[src/rtl/mips_cpu_reg_writeback.sv]
`default_nettype none
// +----------------------------------------------------------------------------+
// | mips_cpu_reg_writeback                                                     |
// | Merges ALU and memory results into the register file's single write port,  |
// | and keeps the per-register pending-write scoreboard.                       |
// | Revision: 1.0                                                              |
// +----------------------------------------------------------------------------+
module mips_cpu_reg_writeback #(
  parameter int DEPTH = 4
) (
  input  logic                     clk,
  input  logic                     reset_n,
  input  logic                     mem_valid,
  input  logic [4:0]               mem_reg,
  input  logic [31:0]              mem_data,
  output logic                     mem_ready,
  input  logic                     alu_valid,
  input  logic [4:0]               alu_reg,
  input  logic [31:0]              alu_data,
  output logic                     alu_ready,
  input  logic                     issue_valid,
  input  logic [4:0]               issue_reg,
  output logic [31:0]              busy,
  output logic                     write_enable,
  output logic [4:0]               write_reg,
  output logic [31:0]              write_data,
  output logic [$clog2(DEPTH):0]   count
);

  localparam int c_aw = $clog2(DEPTH);
  localparam logic [c_aw:0] c_full_m1 = (c_aw + 1)'(DEPTH - 1);
  localparam logic [c_aw:0] c_full_m2 = (c_aw + 1)'(DEPTH - 2);

  logic [4:0]      r_buf_reg  [DEPTH];
  logic [31:0]     r_buf_data [DEPTH];
  logic [c_aw-1:0] r_rd_ptr;
  logic [c_aw-1:0] r_wr_ptr;
  logic [c_aw:0]   r_count;
  logic [31:0]     r_busy;

  logic            w_mem_push;
  logic            w_alu_push;
  logic            w_pop;
  logic [c_aw:0]   w_push_n;
  logic [c_aw:0]   w_pop_n;
  logic [c_aw-1:0] w_alu_idx;
  logic [31:0]     w_set;
  logic [31:0]     w_clr;

  // Readiness depends only on occupancy, not on the pop that will happen this edge
  assign mem_ready = (r_count <= c_full_m1);
  assign alu_ready = mem_valid ? (r_count <= c_full_m2) : (r_count <= c_full_m1);

  // Register-0 results complete the handshake but are dropped here
  assign w_mem_push = mem_valid && mem_ready && (mem_reg != 5'd0);
  assign w_alu_push = alu_valid && alu_ready && (alu_reg != 5'd0);
  assign w_pop      = (r_count != '0);

  assign w_push_n  = (c_aw + 1)'(w_mem_push) + (c_aw + 1)'(w_alu_push);
  assign w_pop_n   = (c_aw + 1)'(w_pop);
  assign w_alu_idx = r_wr_ptr + (c_aw)'(w_mem_push);

  assign write_enable = w_pop;
  assign write_reg    = w_pop ? r_buf_reg[r_rd_ptr]  : 5'd0;
  assign write_data   = w_pop ? r_buf_data[r_rd_ptr] : 32'd0;
  assign count        = r_count;
  assign busy         = r_busy;

  assign w_set = (issue_valid && (issue_reg != 5'd0)) ? (32'd1 << issue_reg) : 32'd0;
  assign w_clr = write_enable ? (32'd1 << write_reg) : 32'd0;

  always_ff @(posedge clk) begin
    if (w_mem_push) begin
      r_buf_reg[r_wr_ptr]  <= mem_reg;
      r_buf_data[r_wr_ptr] <= mem_data;
    end
    if (w_alu_push) begin
      r_buf_reg[w_alu_idx]  <= alu_reg;
      r_buf_data[w_alu_idx] <= alu_data;
    end
  end

  always_ff @(posedge clk or negedge reset_n) begin
    if (!reset_n) begin
      r_rd_ptr <= '0;
      r_wr_ptr <= '0;
      r_count  <= '0;
      r_busy   <= 32'd0;
    end else begin
      r_wr_ptr <= r_wr_ptr + (c_aw)'(w_push_n);
      r_rd_ptr <= r_rd_ptr + (c_aw)'(w_pop);
      r_count  <= r_count + w_push_n - w_pop_n;
      // A new issue to r overrides the retirement of the previous write to r
      r_busy   <= ((r_busy & ~w_clr) | w_set) & ~32'd1;
    end
  end

endmodule
`default_nettype wire

[config.mk]
export PLATFORM = asap7
export DESIGN_NAME = mips_cpu_reg_writeback
export DESIGN_NICKNAME = d
export VERILOG_FILES = /design/src/rtl/mips_cpu_reg_writeback.sv
export SDC_FILE = /design/constraint.sdc
export NUM_CORES = 1
export LEC_CHECK = 0
export BUFFER_PORTS_ARGS = -buffer_cell BUFx2_ASAP7_75t_R
export CELL_PAD_IN_SITES_DETAIL_PLACEMENT = 2
export CELL_PAD_IN_SITES_GLOBAL_PLACEMENT = 2
export CORE_UTILIZATION = 28
export CORNER = BC
export DETAILED_ROUTE_END_ITERATION = 8
export PLACE_DENSITY_LB_ADDON = 0.1
export SYNTH_ARGS = -nofsm -noshare
export SYNTH_HDL_FRONTEND = slang
export SYNTH_SLANG_ARGS = --single-unit
export TNS_END_PERCENT = 50
[constraint.sdc]
# times in ps, capacitances in fF
create_clock -name clk -period 646 [get_ports clk]
set_clock_uncertainty 20 [all_clocks]
set_input_delay 161.5 -clock clk [delete_from_list [all_inputs] [get_ports clk]]
set_output_delay 161.5 -clock clk [all_outputs]
set_load 2 [all_outputs]
[asap7_excerpts/config.mk]
# From asap7/config.mk (excerpt)
# A value set with ?= is a default, which the design's own settings replace.
export DONT_USE_CELLS          = *x1p*_ASAP7* *xp*_ASAP7*
export DONT_USE_CELLS          += SDF* ICG*
export MIN_ROUTING_LAYER       ?= M2
export MIN_CLK_ROUTING_LAYER   ?= M4
export MAX_ROUTING_LAYER       ?= M7
[asap7_excerpts/tech.lef]
# From asap7/lef/asap7_tech_1x_201209.lef (excerpt)
LAYER M2
  TYPE ROUTING ;
  DIRECTION HORIZONTAL ;
  WIDTH 0.018 ;
  PITCH 0.045 0.036 ;
END M2
LAYER M3
  TYPE ROUTING ;
  DIRECTION VERTICAL ;
  PITCH 0.036 ;
  WIDTH 0.018 ;
END M3
LAYER M4
  TYPE ROUTING ;
  DIRECTION HORIZONTAL ;
  PITCH 0.048 ;
  WIDTH 0.024 ;
END M4
LAYER M5
  TYPE ROUTING ;
  DIRECTION VERTICAL ;
  PITCH 0.048 ;
  WIDTH 0.024 ;
END M5
LAYER M6
  TYPE ROUTING ;
  DIRECTION HORIZONTAL ;
  PITCH 0.064 ;
  WIDTH 0.032 ;
END M6
LAYER M7
  TYPE ROUTING ;
  DIRECTION VERTICAL ;
  PITCH 0.064 ;
  WIDTH 0.032 ;
  TYPE ROUTING ;
  DIRECTION VERTICAL ;
END M7
# From asap7/lef/asap7sc7p5t_28_R_1x_220121a.lef (excerpt)
SITE asap7sc7p5t
  CLASS CORE ;
  SIZE 0.054 BY 0.270 ;
END asap7sc7p5t
[asap7_excerpts/setRC.tcl]
# From asap7/setRC.tcl (excerpt)
# Resistance in kohm and capacitance in fF, per um of wire. Final timing uses extracted values instead.
set_layer_rc -layer M2 -resistance 4.62311E-02 -capacitance 1.84542E-01
set_layer_rc -layer M3 -resistance 3.63251E-02 -capacitance 1.53955E-01
set_layer_rc -layer M4 -resistance 2.03083E-02 -capacitance 1.89434E-01
set_layer_rc -layer M5 -resistance 1.93005E-02 -capacitance 1.71593E-01
set_layer_rc -layer M6 -resistance 1.18619E-02 -capacitance 1.76146E-01
set_layer_rc -layer M7 -resistance 1.25311E-02 -capacitance 1.47030E-01
set_wire_rc -signal -resistance 3.23151E-02 -capacitance 1.73323E-01
set_wire_rc -clock -resistance 5.13971E-02 -capacitance 1.44549E-01
[asap7_excerpts/cells.lib]
/* Parts of the Liberty data used for synthesis and timing (excerpt, values as in the source).
   Cells: for some kinds of gate, the type with the most total area after synthesis (run 1). It also
   covers part of the worst setup path after layout (run 1). Some of that path's arcs have their
   delay table, with only the index points near the path's slews and loads. Of an arc's conditions,
   only those that set its delay on the path are kept. All files have the units and conditions of
   the first. Other cells, attributes and tables are omitted. */
/* asap7/lib/NLDM/asap7sc7p5t_AO_RVT_FF_nldm_211120.lib.gz */
library (asap7sc7p5t_AO_RVT_FF_nldm_211120) {
  delay_model : table_lookup;
  capacitive_load_unit (1,ff);
  leakage_power_unit : "1pW";
  time_unit : "1ps";
  voltage_unit : "1V";
  nom_temperature : 0;
  nom_voltage : 0.77;
  operating_conditions (PVT_0P77V_0C) {
    process : 1;
    temperature : 0;
    voltage : 0.77;
  }
  cell (AOI22x1_ASAP7_75t_R) {
    area : 0.1458;
    leakage_power () {
      value : 122.703;
    }
    pin (Y) {
      direction : output;
      function : "(!A1 * !B1) + (!A1 * !B2) + (!A2 * !B1) + (!A2 * !B2)";
      max_capacitance : 46.08;
    }
    pin (A1) {
      direction : input;
      capacitance : 1.19891;
    }
    pin (A2) {
      direction : input;
      capacitance : 1.33496;
    }
    pin (B1) {
      direction : input;
      capacitance : 1.10319;
    }
    pin (B2) {
      direction : input;
      capacitance : 1.24856;
    }
  }
}
/* asap7/lib/NLDM/asap7sc7p5t_INVBUF_RVT_FF_nldm_220122.lib.gz */
library (asap7sc7p5t_INVBUF_RVT_FF_nldm_211120) {
  lu_table_template (delay_template_7x7_x1) {
    variable_1 : input_net_transition;
    variable_2 : total_output_net_capacitance;
  }
  cell (BUFx6f_ASAP7_75t_R) {
    area : 0.1458;
    pin (Y) {
      direction : output;
      function : "A";
      max_capacitance : 184.32;
      timing () {
        related_pin : "A";
        timing_sense : positive_unate;
        timing_type : combinational;
        cell_fall (delay_template_7x7_x1) {
          index_1 ("40, 80, 160");
          index_2 ("46.08, 92.16, 184.32");
          values ( \
            "39.6808, 57.9089, 94.2168", \
            "46.4456, 64.7215, 101.006", \
            "55.8543, 74.0139, 110.301" \
          );
        }
      }
    }
    pin (A) {
      direction : input;
      capacitance : 1.33316;
    }
  }
}
/* asap7/lib/NLDM/asap7sc7p5t_OA_RVT_FF_nldm_211120.lib.gz */
library (asap7sc7p5t_OA_RVT_FF_nldm_211120) {
  lu_table_template (delay_template_7x7_x1) {
    variable_1 : input_net_transition;
    variable_2 : total_output_net_capacitance;
  }
  cell (OA211x2_ASAP7_75t_R) {
    area : 0.11664;
    pin (Y) {
      direction : output;
      function : "(A1 * B * C) + (A2 * B * C)";
      max_capacitance : 92.16;
      timing () {
        related_pin : "B";
        timing_sense : positive_unate;
        timing_type : combinational;
        when : "(A1 * !A2 * C)";
        cell_rise (delay_template_7x7_x1) {
          index_1 ("20, 40");
          index_2 ("1.44, 2.88");
          values ( \
            "23.1398, 26.0131", \
            "26.4805, 29.3783" \
          );
        }
      }
    }
    pin (A1) {
      direction : input;
      capacitance : 0.541166;
    }
    pin (A2) {
      direction : input;
      capacitance : 0.570419;
    }
    pin (B) {
      direction : input;
      capacitance : 0.437017;
    }
    pin (C) {
      direction : input;
      capacitance : 0.447261;
    }
  }
  cell (OA21x2_ASAP7_75t_R) {
    area : 0.10206;
    leakage_power () {
      value : 118.393;
    }
    pin (Y) {
      direction : output;
      function : "(A1 * B) + (A2 * B)";
      max_capacitance : 92.16;
    }
    pin (A1) {
      direction : input;
      capacitance : 0.618357;
    }
    pin (A2) {
      direction : input;
      capacitance : 0.64849;
    }
    pin (B) {
      direction : input;
      capacitance : 0.636321;
    }
  }
}
/* asap7/lib/NLDM/asap7sc7p5t_SIMPLE_RVT_FF_nldm_211120.lib.gz */
library (asap7sc7p5t_SIMPLE_RVT_FF_nldm_250407) {
  lu_table_template (delay_template_7x7) {
    variable_1 : input_net_transition;
    variable_2 : total_output_net_capacitance;
  }
  cell (NAND2x1_ASAP7_75t_R) {
    area : 0.08748;
    pin (Y) {
      direction : output;
      function : "(!A) + (!B)";
      max_capacitance : 46.08;
      timing () {
        related_pin : "A";
        timing_sense : negative_unate;
        timing_type : combinational;
        cell_rise (delay_template_7x7) {
          index_1 ("80, 160");
          index_2 ("0.72, 1.44");
          values ( \
            "22.6271, 26.6672", \
            "31.9254, 37.2873" \
          );
        }
      }
    }
    pin (A) {
      direction : input;
      capacitance : 1.07898;
    }
    pin (B) {
      direction : input;
      capacitance : 1.08055;
    }
  }
  cell (NOR2x1_ASAP7_75t_R) {
    area : 0.08748;
    cell_leakage_power : 45.8729;
    leakage_power () {
      value : 45.8729;
    }
    pin (Y) {
      direction : output;
      function : "(!A * !B)";
      max_capacitance : 46.08;
    }
    pin (A) {
      direction : input;
      capacitance : 1.08944;
    }
    pin (B) {
      direction : input;
      capacitance : 1.10419;
    }
  }
  cell (OR2x2_ASAP7_75t_R) {
    area : 0.08748;
    cell_leakage_power : 106.799;
    leakage_power () {
      value : 106.799;
    }
    pin (Y) {
      direction : output;
      function : "(A) + (B)";
      max_capacitance : 92.16;
    }
    pin (A) {
      direction : input;
      capacitance : 0.574119;
    }
    pin (B) {
      direction : input;
      capacitance : 0.572042;
    }
  }
}
/* asap7/lib/NLDM/asap7sc7p5t_SEQ_RVT_FF_nldm_220123.lib */
library (asap7sc7p5t_SEQ_RVT_FF_nldm_220123) {
  lu_table_template (delay_template_7x7) {
    variable_1 : input_net_transition;
    variable_2 : total_output_net_capacitance;
  }
  cell (DFFASRHQNx1_ASAP7_75t_R) {
    area : 0.37908;
    pin (QN) {
      direction : output;
      function : "IQN";
      max_capacitance : 46.08;
      timing () {
        related_pin : "CLK";
        timing_sense : non_unate;
        timing_type : rising_edge;
        cell_fall (delay_template_7x7) {
          index_1 ("10, 20");
          index_2 ("11.52, 23.04, 46.08");
          values ( \
            "73.4601, 101.169, 154.744", \
            "76.2625, 103.966, 157.508" \
          );
        }
      }
    }
    pin (CLK) {
      direction : input;
      capacitance : 0.503152;
    }
    pin (D) {
      direction : input;
      capacitance : 0.623429;
    }
    pin (RESETN) {
      direction : input;
      capacitance : 0.802909;
    }
    pin (SETN) {
      direction : input;
      capacitance : 1.16446;
    }
    ff (IQN,IQNN) {
      clear : "!SETN";
      clocked_on : "CLK";
      next_state : "!D";
      preset : "!RESETN";
    }
  }
  cell (DFFHQNx1_ASAP7_75t_R) {
    area : 0.2916;
    leakage_power () {
      value : 150.698;
    }
    pin (QN) {
      direction : output;
      function : "IQN";
      max_capacitance : 46.08;
    }
    pin (CLK) {
      direction : input;
      capacitance : 0.52201;
    }
    pin (D) {
      direction : input;
      capacitance : 0.62135;
    }
    ff (IQN,IQNN) {
      clocked_on : "CLK";
      next_state : "!D";
    }
  }
}
The excerpt's cells in the synthesized netlist (run 1) --
Instances and area:
- DFFHQNx1 | count 148, area of all instances 43.157 um^2
- DFFASRHQNx1 | count 38, area of all instances 14.405 um^2
- OA21x2 | count 110, area of all instances 11.227 um^2
- AOI22x1 | count 73, area of all instances 10.643 um^2
- OA211x2 | count 73, area of all instances 8.515 um^2
- NOR2x1 | count 80, area of all instances 6.998 um^2
- OR2x2 | count 80, area of all instances 6.998 um^2
- NAND2x1 | count 79, area of all instances 6.911 um^2
- BUFx6f | count 10, area of all instances 1.458 um^2
- types not in the excerpt (28) | count 599, area of all instances 51.584 um^2
- total | count 1290, area of all instances 161.896 um^2

Cell delays on the worst setup path of the routed design (run 1) --
With extracted wires. A load is pins plus wire; the timer also models wire resistance, so a delay can differ from the table's value at that load.
Start of the path: path kind register to output, clock arrival at the launching flip-flop 61.6 ps
Arcs:
- DFFASRHQNx1 | timing arc CLK->QN, edges rise->fall, wire delay to the input 0.0 ps, slew at the input 12.4 ps, fanout 21, load capacitance 23.37 fF, arc delay 99.6 ps
- BUFx6f | timing arc A->Y, edges fall->fall, wire delay to the input 3.9 ps, slew at the input 132.5 ps, fanout 56, load capacitance 55.43 fF, arc delay 44.0 ps
- NAND2x1 | timing arc A->Y, edges fall->rise, wire delay to the input 26.9 ps, slew at the input 99.7 ps, fanout 1, load capacitance 0.57 fF, arc delay 24.0 ps
- OA211x2 | timing arc B->Y, edges rise->rise, wire delay to the input 0.0 ps, slew at the input 24.0 ps, fanout 1, load capacitance 0.87 fF, arc delay 22.7 ps
- OA21x2 | timing arc A1->Y, edges rise->rise, wire delay to the input 0.1 ps, slew at the input 10.7 ps, fanout 1, load capacitance 2.38 fF, arc delay 18.8 ps
- BUFx2 | timing arc A->Y, edges rise->rise, wire delay to the input 0.8 ps, slew at the input 12.7 ps, fanout 1, load capacitance 2.32 fF, arc delay 16.4 ps
End of the path: arrival time 319.0 ps, data required time 464.5 ps, slack 145.5 ps

==> qor.txt, run 1 <==
Final net count - 1505
Total congestion overflow - 0
Setup violators final - 0
Type of element launching the critical path - flip-flop
End of the worst register-to-register path - r_buf_data[3][25]
Reg-to-reg startpoint - count[2]
Crit Path Max Fanout - 56
CTS sink count - 186
PortBufs - 157
Synth cell types - 37
Postcts setup bufs - 0
Leakage power - 0.107 µW
Hold Buf Count CTS - 0
CP Class - reg -> out
FF-to-FF path depth - 8
Clock Latency Late Sink - 62 ps
CTS tree - done
Synth area leaders - DFFHQNx1 (27%), DFFASRHQNx1 (8.9%), OA21x2 (6.9%)
Global-route wire length before repair - 6790 µm
Die Span Y - 26.0 µm
WL/cell - 2.82 µm
Tmin final - 500 ps
Yosys warns - 1
CTS Buffer Depth - 2
Antenna viol nets, final - 0
Via count - 12.0k
Placement Cell Area - 173 µm²
Synthesized area - 162 µm²
Area growth from synthesis to layout - 11.4%
End of the worst hold path - r_buf_reg[1][0]
All-Layer GR Usage - 8.22%
Avg Vias per Cell - 7.46
Relative slew slack - 51.4%
VDD IR max - 0.00324 V
CP Data Required Time - 465 ps
RSZ-0062 raised after global routing - false
Mapped Cells - 1290
Residual DRC - 0
Top-area cell type share of the netlist area - 26.7%
WL final - 4540 µm
Final instance area - 180 µm²
Number of global-route vias before repair - 11.7k
ANT cells - 0
Least-Margin Pin Slew - 156 ps
Syn Area/Cell - 0.126 µm²
Root Driver - BUFx8
Pwr/cell area - 18200 nW/µm²
Std-Cell Rows - 88
Reg-to-reg slack, setup - 293 ps
# fillers - 3190
TNS Setup - 0 ps
Layout cell share with drive strength beyond 1 - 40.2%
Worst hold path startpoint - r_buf_reg[1][0]
Worst hold path type - reg -> reg
Run status - finished, final reports clean
Biggest area consumer among synthesized cells - DFFHQNx1
Clock Pin Slew Worst Setup and Hold Paths - 12 ps
Final Hold Fails - 0
Post-CTS sizing - 0
Die Wd - 26.0 µm
Fmax - 2000 MHz
Pins Over Slew Limit - 0
Critical Path Sink Type - output pin
CTS Buf Count - 17
M4 routed WL - 214 µm
Total die area - 678 µm²
Initial DRC Count - 190
Final GP Congestion - 0.536
Hold depth - 1
Max reg flops - 128
M3 Wirelength - 2120 µm
Wl on M2 - 2100 µm
I/O pin total - 159
H-tree depth - 4
Max Cap Violations - 0
CP arrival - 319 ps
Core Box Area - 570 µm²
Flops & latches, synth - 186
Seq/Total Area, Yosys - 35.6%
Hpwl dp - 3060 µm
Final Cycle Share - 77.5%
Drt first pass iters - 4
Starting Density - 28.4%
Largest net degree at the start of global routing - 72
logic make-up (layout without fill, tap and decap cells):
| kind of cell | after synthesis | count (layout) | share of synthesized area (%) |
|---|---|---|---|
| xor+xnor | 8 | 8 | 0.793 |
| buf+inv | 265 | 370 | 10.1 |
| flops | 186 | 186 | 35.6 |
| fa+ha+maj | 2 | 2 | 0.252 |
| other cells | 2 | 39 | 0.0540 |
| compound gates | 382 | 382 | 28.6 |
| simple gates | 445 | 445 | 24.6 |
per-stage QoR:
stage                     std cells  hold WS (ps)  setup slack [ps]  util, %  power (µW)
final                          1608          15.2               146     31.7        3290
after global routing           1608          16.2               122     31.7        3440
after CTS                      1608          15.5               139     31.7        3330
after detailed placement       1576          15.2               163     30.4        2850
after global placement         1576          15.0               166     30.4        2840
after floorplan                1327          13.9               239        -        2530
Yosys cell counts, drive strengths merged:
cell type  count
AOI22         73
OA211         73
NOR2          80
TIELO          1
NAND2         79
DFFASRHQN     38
AND3           5
AO32          27
TIEHI          1
XOR2           1
OAI21          5
OR2           80
AO21           2
XNOR2          7
OR3           78
DFFHQN       148
AOI21         73
OR4           20
AO211          6
AOI211         9
AND2          79
NAND3          1
AND4          11
BUF          106
OAI22          3
OA21         110
INV          159
AO22           1
FA             2
OR5           12
cells in the final DEF, fill, tap and decap left out, drive strengths merged:
cell type,count
AO32,27
BUF,202
NAND2,79
AO211,6
OR2,80
AOI21,73
XOR2,1
TIELO,1
AOI22,73
XNOR2,7
AND4,11
NOR2,80
OR3,78
TIEHI,38
OA211,73
OAI21,5
AO21,2
DFFHQN,148
OR5,12
AO22,1
NAND3,1
DFFASRHQN,38
AOI211,9
INV,168
AND2,79
OAI22,3
OA21,110
FA,2
AND3,5
OR4,20
worst max-delay path, stage by stage (launching register included):
cell and delay, ps:
DFFASRHQNx1 100, BUFx6f 44, NAND2x1 24, OA211x2 23, OA21x2 19, BUFx2 16
cell type report:
cell class                      count  area [µm²]  area share (%)
Sequential cell                   186        57.6            31.9
Tap cell                          176        5.13            2.85
Clock inverter                      9       0.773           0.429
Clock buffer                       23        6.27            3.48
Inverter                          159        7.01            3.89
Multi-Input combinational cell    837        88.0            48.8
Timing Repair Buffer              179        13.8            7.67
Tie cell                           39        1.71           0.946
worst max-delay path by stage:
stage | startpoint | end
6_report | r_rd_ptr[1] | write_data[24]
5_1_grt | r_rd_ptr[0] | write_reg[3]
4_1_cts | r_rd_ptr[0] | write_reg[3]
3_5_place_dp | alu_reg[4] | r_buf_data[3][14]
3_3_place_gp | alu_reg[4] | r_buf_data[3][18]
2_1_floorplan | alu_reg[4] | r_buf_data[1][20]
metal layers:
metal / share of wire (%) / GRT usage, %
M2: 46 / 19.9
M3: 47 / 16.0
M4: 4.7 / 2.34
M5: 2.4 / 1.88
M6: 0 / 0
M7: 0 / 0
where the power goes:
group | total [µW] | switching, µW | internal (µW)
logic | 1790 | 887 | 906
registers | 1020 | 178 | 842
clock network | 478 | 195 | 282
Note: power is estimated with default switching activity, not from simulation.
==> run 2: changes to the inputs <==
clock period = 500 ps   (was 646 ps; I/O delays follow)
==> run 2 against run 1 <==
  * Largest power group unchanged
  * Via count up 0.28%
  * Highest routed layer unchanged
  * Cell count is 0.31% higher
  * Critical path depth decreased by 1
  * Clock-buffer cell count is 2 higher
  * Clock power increased by 48%
  * Non-clock buffer count increased by 5
  * Setup slack worse by 110 ps
==> qor.txt, run 2 (same netlist as run 1, synthesis figures left out) <==
PortBufs - 157 (unchanged)
RSZ-0062 raised after global routing - false
Postcts setup bufs - 0 (unchanged)
CP Class - reg -> out
Max Cap Violations - 0 (unchanged)
M3 Wirelength - 2160 µm (+1.9%)
Final GP Congestion - 0.531 (-1.0%)
Starting Density - 28.4% (unchanged)
Run status - finished, final reports clean
VDD IR max - 0.00530 V (+64%)
CTS tree - done
Layout cell share with drive strength beyond 1 - 40.4% (+0.21 points)
Antenna viol nets, final - 0 (unchanged)
Hpwl dp - 3070 µm (+0.40%)
Final Cycle Share - 93.9%
Least-Margin Pin Slew - 155 ps (-0.588 ps)
Clock Latency Late Sink - 63 ps (+2 ps)
Final net count - 1510 (+0.33%)
Number of global-route vias before repair - 11.7k (+0.16%)
Area growth from synthesis to layout - 12.8%
Sequential power share - 30.2% (-0.8 points)
CTS Buffer Depth - 2 (unchanged)
Initial DRC Count - 201 (+5.8%)
Tmin final - 469 ps
Type of element launching the critical path - flip-flop
Final core utilization - 32.1% (+0.40 points)
Sw frac - 37.5% (-0.84 points)
Root Driver - BUFx8
Most common cell after layout, fill and taps aside - INVx1
Leakage power - 0.110 µW (+2.6%)
I/O pin total - 159 (unchanged)
Critical Path Sink Type - output pin
All-Layer GR Usage - 8.29% (+0.071 points)
CP arrival - 324 ps (+5 ps)
CTS Buf Count - 17 (unchanged)
Clock Pin Slew Worst Setup and Hold Paths - 12 ps (about the same)
Max reg flops - 128 (unchanged)
Comb power frac - 53.6% (-0.9 points)
WL final - 4570 µm (+0.73%)
Residual DRC - 0 (unchanged)
Switching power - 1640 µW (+30%)
Final Hold Fails - 0 (unchanged)
Final hold slack - 15.4 ps (+0.136 ps)
WL/cell - 2.84 µm (+0.41%)
Most frequent cells in the layout - INVx1 (158), BUFx2 (157), DFFHQNx1 (148)
Wl on M2 - 2070 µm (-1.2%)
Relative slew slack - 51.6% (+0.18 points)
Setup violators final - 0 (unchanged)
Total die area - 678 µm² (unchanged)
Die Wd - 26.0 µm (unchanged)
Die Span Y - 26.0 µm (unchanged)
# fillers - 3175 (-0.47%)
Crit Path Max Fanout - 93 (+66%)
TNS Setup - 0 ps (unchanged)
Largest net degree at the start of global routing - 94 (+31%)
H-tree depth - 4 (unchanged)
Fmax - 2130 MHz
Drt first pass iters - 4 (unchanged)
Std-Cell Rows - 88 (unchanged)
Pins Over Slew Limit - 0 (unchanged)
Total congestion overflow - 0 (unchanged)
CTS sink count - 186 (unchanged)
CP Data Required Time - 355 ps (-110 ps)
ANT cells - 0 (unchanged)
Hold Buf Count CTS - 0 (unchanged)
Global-route wire length before repair - 6830 µm (+0.68%)
Core Box Area - 570 µm² (unchanged)
Post-CTS sizing - 0 (unchanged)
M4 routed WL - 227 µm (+6.1%)
Clock power share - 16.2% (+1.7 points)
Internal power - 2730 µW (+35%)
Worst hold path type - reg -> reg
Via count - 12.0k (+0.28%)
Pwr/cell area - 23900 nW/µm² (+31%)
Avg Vias per Cell - 7.46 (about the same)
run 2: changes by cell type in the layout (fill, tap and decap cells not counted), sizes merged:
| cell | previous run | this run |
|---|---|---|
| BUF | 202 | 209 |
| INV | 168 | 166 |
run 2: power by group through the flow:
stage	Sequential, µW	Combinational [µW]	Clock (µW)
final	1320	2340	709
after global routing	1340	2480	741
after CTS	1320	2370	722
after detailed placement	1340	2360	0
after global placement	1340	2350	0
after floorplan	1300	1960	0
run 2: worst paths after layout:
kind | start | end | slack (ps) | cells past startpoint
setup / recovery | r_rd_ptr[1] | write_data[14] | 31 | 4
min in group asynchronous | reset_n | count[2] | 62 | 1
setup reg to reg | count[2] | r_buf_data[3][2] | 180 | 8
max in group asynchronous | reset_n | busy[6] | 356 | 1
hold / removal | r_buf_reg[1][1] | r_buf_reg[1][1] | 15 | 1
hold reg to reg | r_buf_reg[1][1] | r_buf_reg[1][1] | 15 | 1
run 2: area by class of cell:
class                      count  area (µm²)  share of cell area (%)
multi-input combinational    837        88.0                    48.2
sequential                   186        57.6                    31.5
timing repair buffer         184        14.9                    8.17
clock buffer                  25        7.76                    4.25
inverter                     159        7.01                    3.84
tap                          176        5.13                    2.81
tie                           39        1.71                   0.934
clock inverter                 7       0.481                   0.263
run 2: critical path, stage by stage (launching register included):
cell,delay (ps)
DFFASRHQNx1,98
BUFx24,49
OA211x2,45
OA21x2,18
BUFx2,15
run 2: per-layer routing:
metal | track usage, % | vias to the layer above | share of wire (%)
M6 | 0 | 0 | 0
M2 | 19.9 | 6911 | 45
M3 | 16.2 | 399 | 47
M1 | - | 4622 | -
M7 | 0 | - | 0
M4 | 2.18 | 105 | 5.0
M5 | 2.17 | 0 | 2.5
run 2: stage by stage:
stage          std cells  power [µW]  instance area [µm²]  worst slack (ps)
6_report            1613        4370                  183              30.7
5_1_grt             1613        4560                  183              11.6
4_1_cts             1613        4420                  183              38.3
3_5_place_dp        1581        3700                  174              96.4
3_3_place_gp        1581        3690                  174              98.9
2_1_floorplan       1327        3260                  164               130
==> run 3: changes to the inputs <==
CTS_BUF_LIST = BUFx4_ASAP7_75t_R BUFx8_ASAP7_75t_R   (was not set)
==> run 3 against run 2 <==
  * Sequential share of layout area increased by 0.72 points
  * Clock power decreased by 44%
  * Maximum frequency increased by 2.5%
  * Utilization decreased by 0.72 points
  * Sequential power about the same
  * Combinational power about the same
  * Die area unchanged
  * Power decreased by 7.2%
  * Clock-buffer cell count decreased by 7
==> qor.txt, run 3 (same netlist as run 1, synthesis figures left out) <==
Post-CTS sizing - 0 (unchanged)
CP Data Required Time - 355 ps (about the same)
I/O pin total - 159 (unchanged)
Most common cell after layout, fill and taps aside - INVx1
Postcts setup bufs - 0 (unchanged)
M2 Use GR - 19.8% (-0.084 points)
Final GP Congestion - 0.531 (unchanged)
Worst path max stage delay - 100 ps (about the same)
GR peak layer - M2
Final core utilization - 31.3% (-0.72 points)
Post-Layout Cell Count - 1613 (unchanged)
Reg-to-reg startpoint - count[2]
Clock Latency Late Sink - 52 ps (-11 ps)
CP Cell Sequence - BUFx24, OA211x2, OA21x2, BUFx2
Cell family with most CP delay - flip-flops
Final Hold Fails - 0 (unchanged)
WL final - 4570 µm (about the same)
Residual DRC - 0 (unchanged)
Global-route wire length before repair - 6820 µm (-0.22%)
Most frequent cells in the layout - INVx1 (158), BUFx2 (157), DFFHQNx1 (148)
Critical Path Sink Type - output pin
Dpl cells - 1581 (unchanged)
CP arrival - 313 ps (-11 ps)
TNS Setup - 0 ps (unchanged)
VDD IR max - 0.00436 V (-18%)
Via count - 12.1k (+0.88%)
Area growth from synthesis to layout - 10.3%
Type of element launching the critical path - flip-flop
Crit Path Max Fanout - 93 (unchanged)
FF-to-FF path depth - 8 (unchanged)
CP Class - reg -> out
Tmin final - 458 ps (-11.5 ps)
Final Cycle Share - 91.6% (-2.3 points)
M4 Use GR - 2.12% (-0.068 points)
RSZ-0062 raised after global routing - false
H-tree depth - 4 (unchanged)
Hpwl dp - 3070 µm (unchanged)
PortBufs - 157 (unchanged)
Initial DRC Count - 189 (-6.0%)
Largest net degree at the start of global routing - 94 (unchanged)
Number of global-route vias before repair - 11.7k (+0.26%)
End of the worst register-to-register path - r_buf_data[3][2]
Hold Buf Count CTS - 0 (unchanged)
CTS sink count - 186 (unchanged)
Total die area - 678 µm² (unchanged)
Max Cap Violations - 0 (unchanged)
WL/cell - 2.83 µm (about the same)
Least-Margin Pin Slew - 154 ps (-0.616 ps)
Critical Path Source - r_rd_ptr[1]
Total congestion overflow - 0 (unchanged)
Std-Cell Rows - 88 (unchanged)
Die Wd - 26.0 µm (unchanged)
GR Util M3 - 16.3% (about the same)
All-Layer GR Usage - 8.26% (-0.037 points)
Worst path slowest cell - DFFASRHQNx1
Die Span Y - 26.0 µm (unchanged)
Root Driver - BUFx8
Layout cell share with drive strength beyond 1 - 40.4% (unchanged)
CTS Buf Count - 17 (unchanged)
Drt first pass iters - 4 (unchanged)
CTS tree - done
Final worst-path setup slack - 42.2 ps (+11.5 ps)
Clock Pin Slew Worst Setup and Hold Paths - 15 ps (+3 ps)
Run status - finished, final reports clean
CP endpoint - write_data[20]
Pre-CTS WS - 96.4 ps (unchanged)
Fmax - 2180 MHz (+2.5%)
Pins Over Slew Limit - 0 (unchanged)
Avg Vias per Cell - 7.53 (+0.88%)
CTS Buffer Depth - 2 (unchanged)
Antenna viol nets, final - 0 (unchanged)
Worst hold path type - reg -> reg
ANT cells - 0 (unchanged)
Leakage power - 0.105 µW (-4.3%)
Reg-to-reg slack, setup - 179 ps (about the same)
Setup violators final - 0 (unchanged)
Pwr/cell area - 22700 nW/µm² (-5.1%)
Core Box Area - 570 µm² (unchanged)
Starting Density - 28.4% (unchanged)
Relative slew slack - 51.8% (+0.19 points)
Critical path buffer and inverter count - 2 (unchanged)
Max reg flops - 128 (unchanged)
Final net count - 1510 (unchanged)
Stages on worst setup path - 4 (unchanged)
[run 3: cell types whose count changed in the layout (fill, tap and decap cells not counted)]
cell	change
INVx4	+4
INVx2	+3
BUFx8	+17
BUFx24	-4
BUFx4f	-2
BUFx12	-2
BUFx16f	-16
[run 3: where the power goes]
| group | internal (µW) | switching [µW] | leakage, µW |
|---|---|---|---|
| clock | 175 | 222 | 0.00341 |
| sequential | 1090 | 230 | 0.0260 |
| combinational | 1190 | 1150 | 0.0757 |
[run 3: worst min-delay path by stage]
stage                                 start                end  slack [ps]  depth (start not counted)
after detailed placement  r_buf_data[3][29]  r_buf_data[3][29]          15                          1
after global placement      r_buf_reg[1][0]    r_buf_reg[1][0]          15                          1
final                     r_buf_data[3][21]  r_buf_data[3][21]          15                          1
after CTS                 r_buf_data[3][29]  r_buf_data[3][29]          15                          1
after global routing      r_buf_data[3][20]  r_buf_data[3][20]          16                          1
after floorplan             r_buf_reg[1][0]    r_buf_reg[1][0]          14                          1
[run 3: layer usage]
layer	vias up	routed length [µm]
M7	-	0
M3	415	2150
M2	7005	2080
M1	4622	-
M5	0	113
M6	0	0
M4	101	226
[run 3: stage by stage]
step / cell area (µm²) / hold slack, ps / power [µW]
floorplan: 164 / 13.9 / 3260
global placement: 174 / 14.8 / 3690
detailed placement: 174 / 15.2 / 3700
CTS: 179 / 15.5 / 4100
global route: 179 / 16.3 / 4240
finish: 179 / 15.4 / 4060
[run 3: final cells by class]
class / count / area, µm²
clock inverter: 14 / 1.01
tie: 39 / 1.71
timing repair buffer: 184 / 14.9
clock buffer: 18 / 3.15
fill: 3207 / 391
sequential: 186 / 57.6
tap: 176 / 5.13
inverter: 159 / 7.01
multi-input combinational: 837 / 88.0
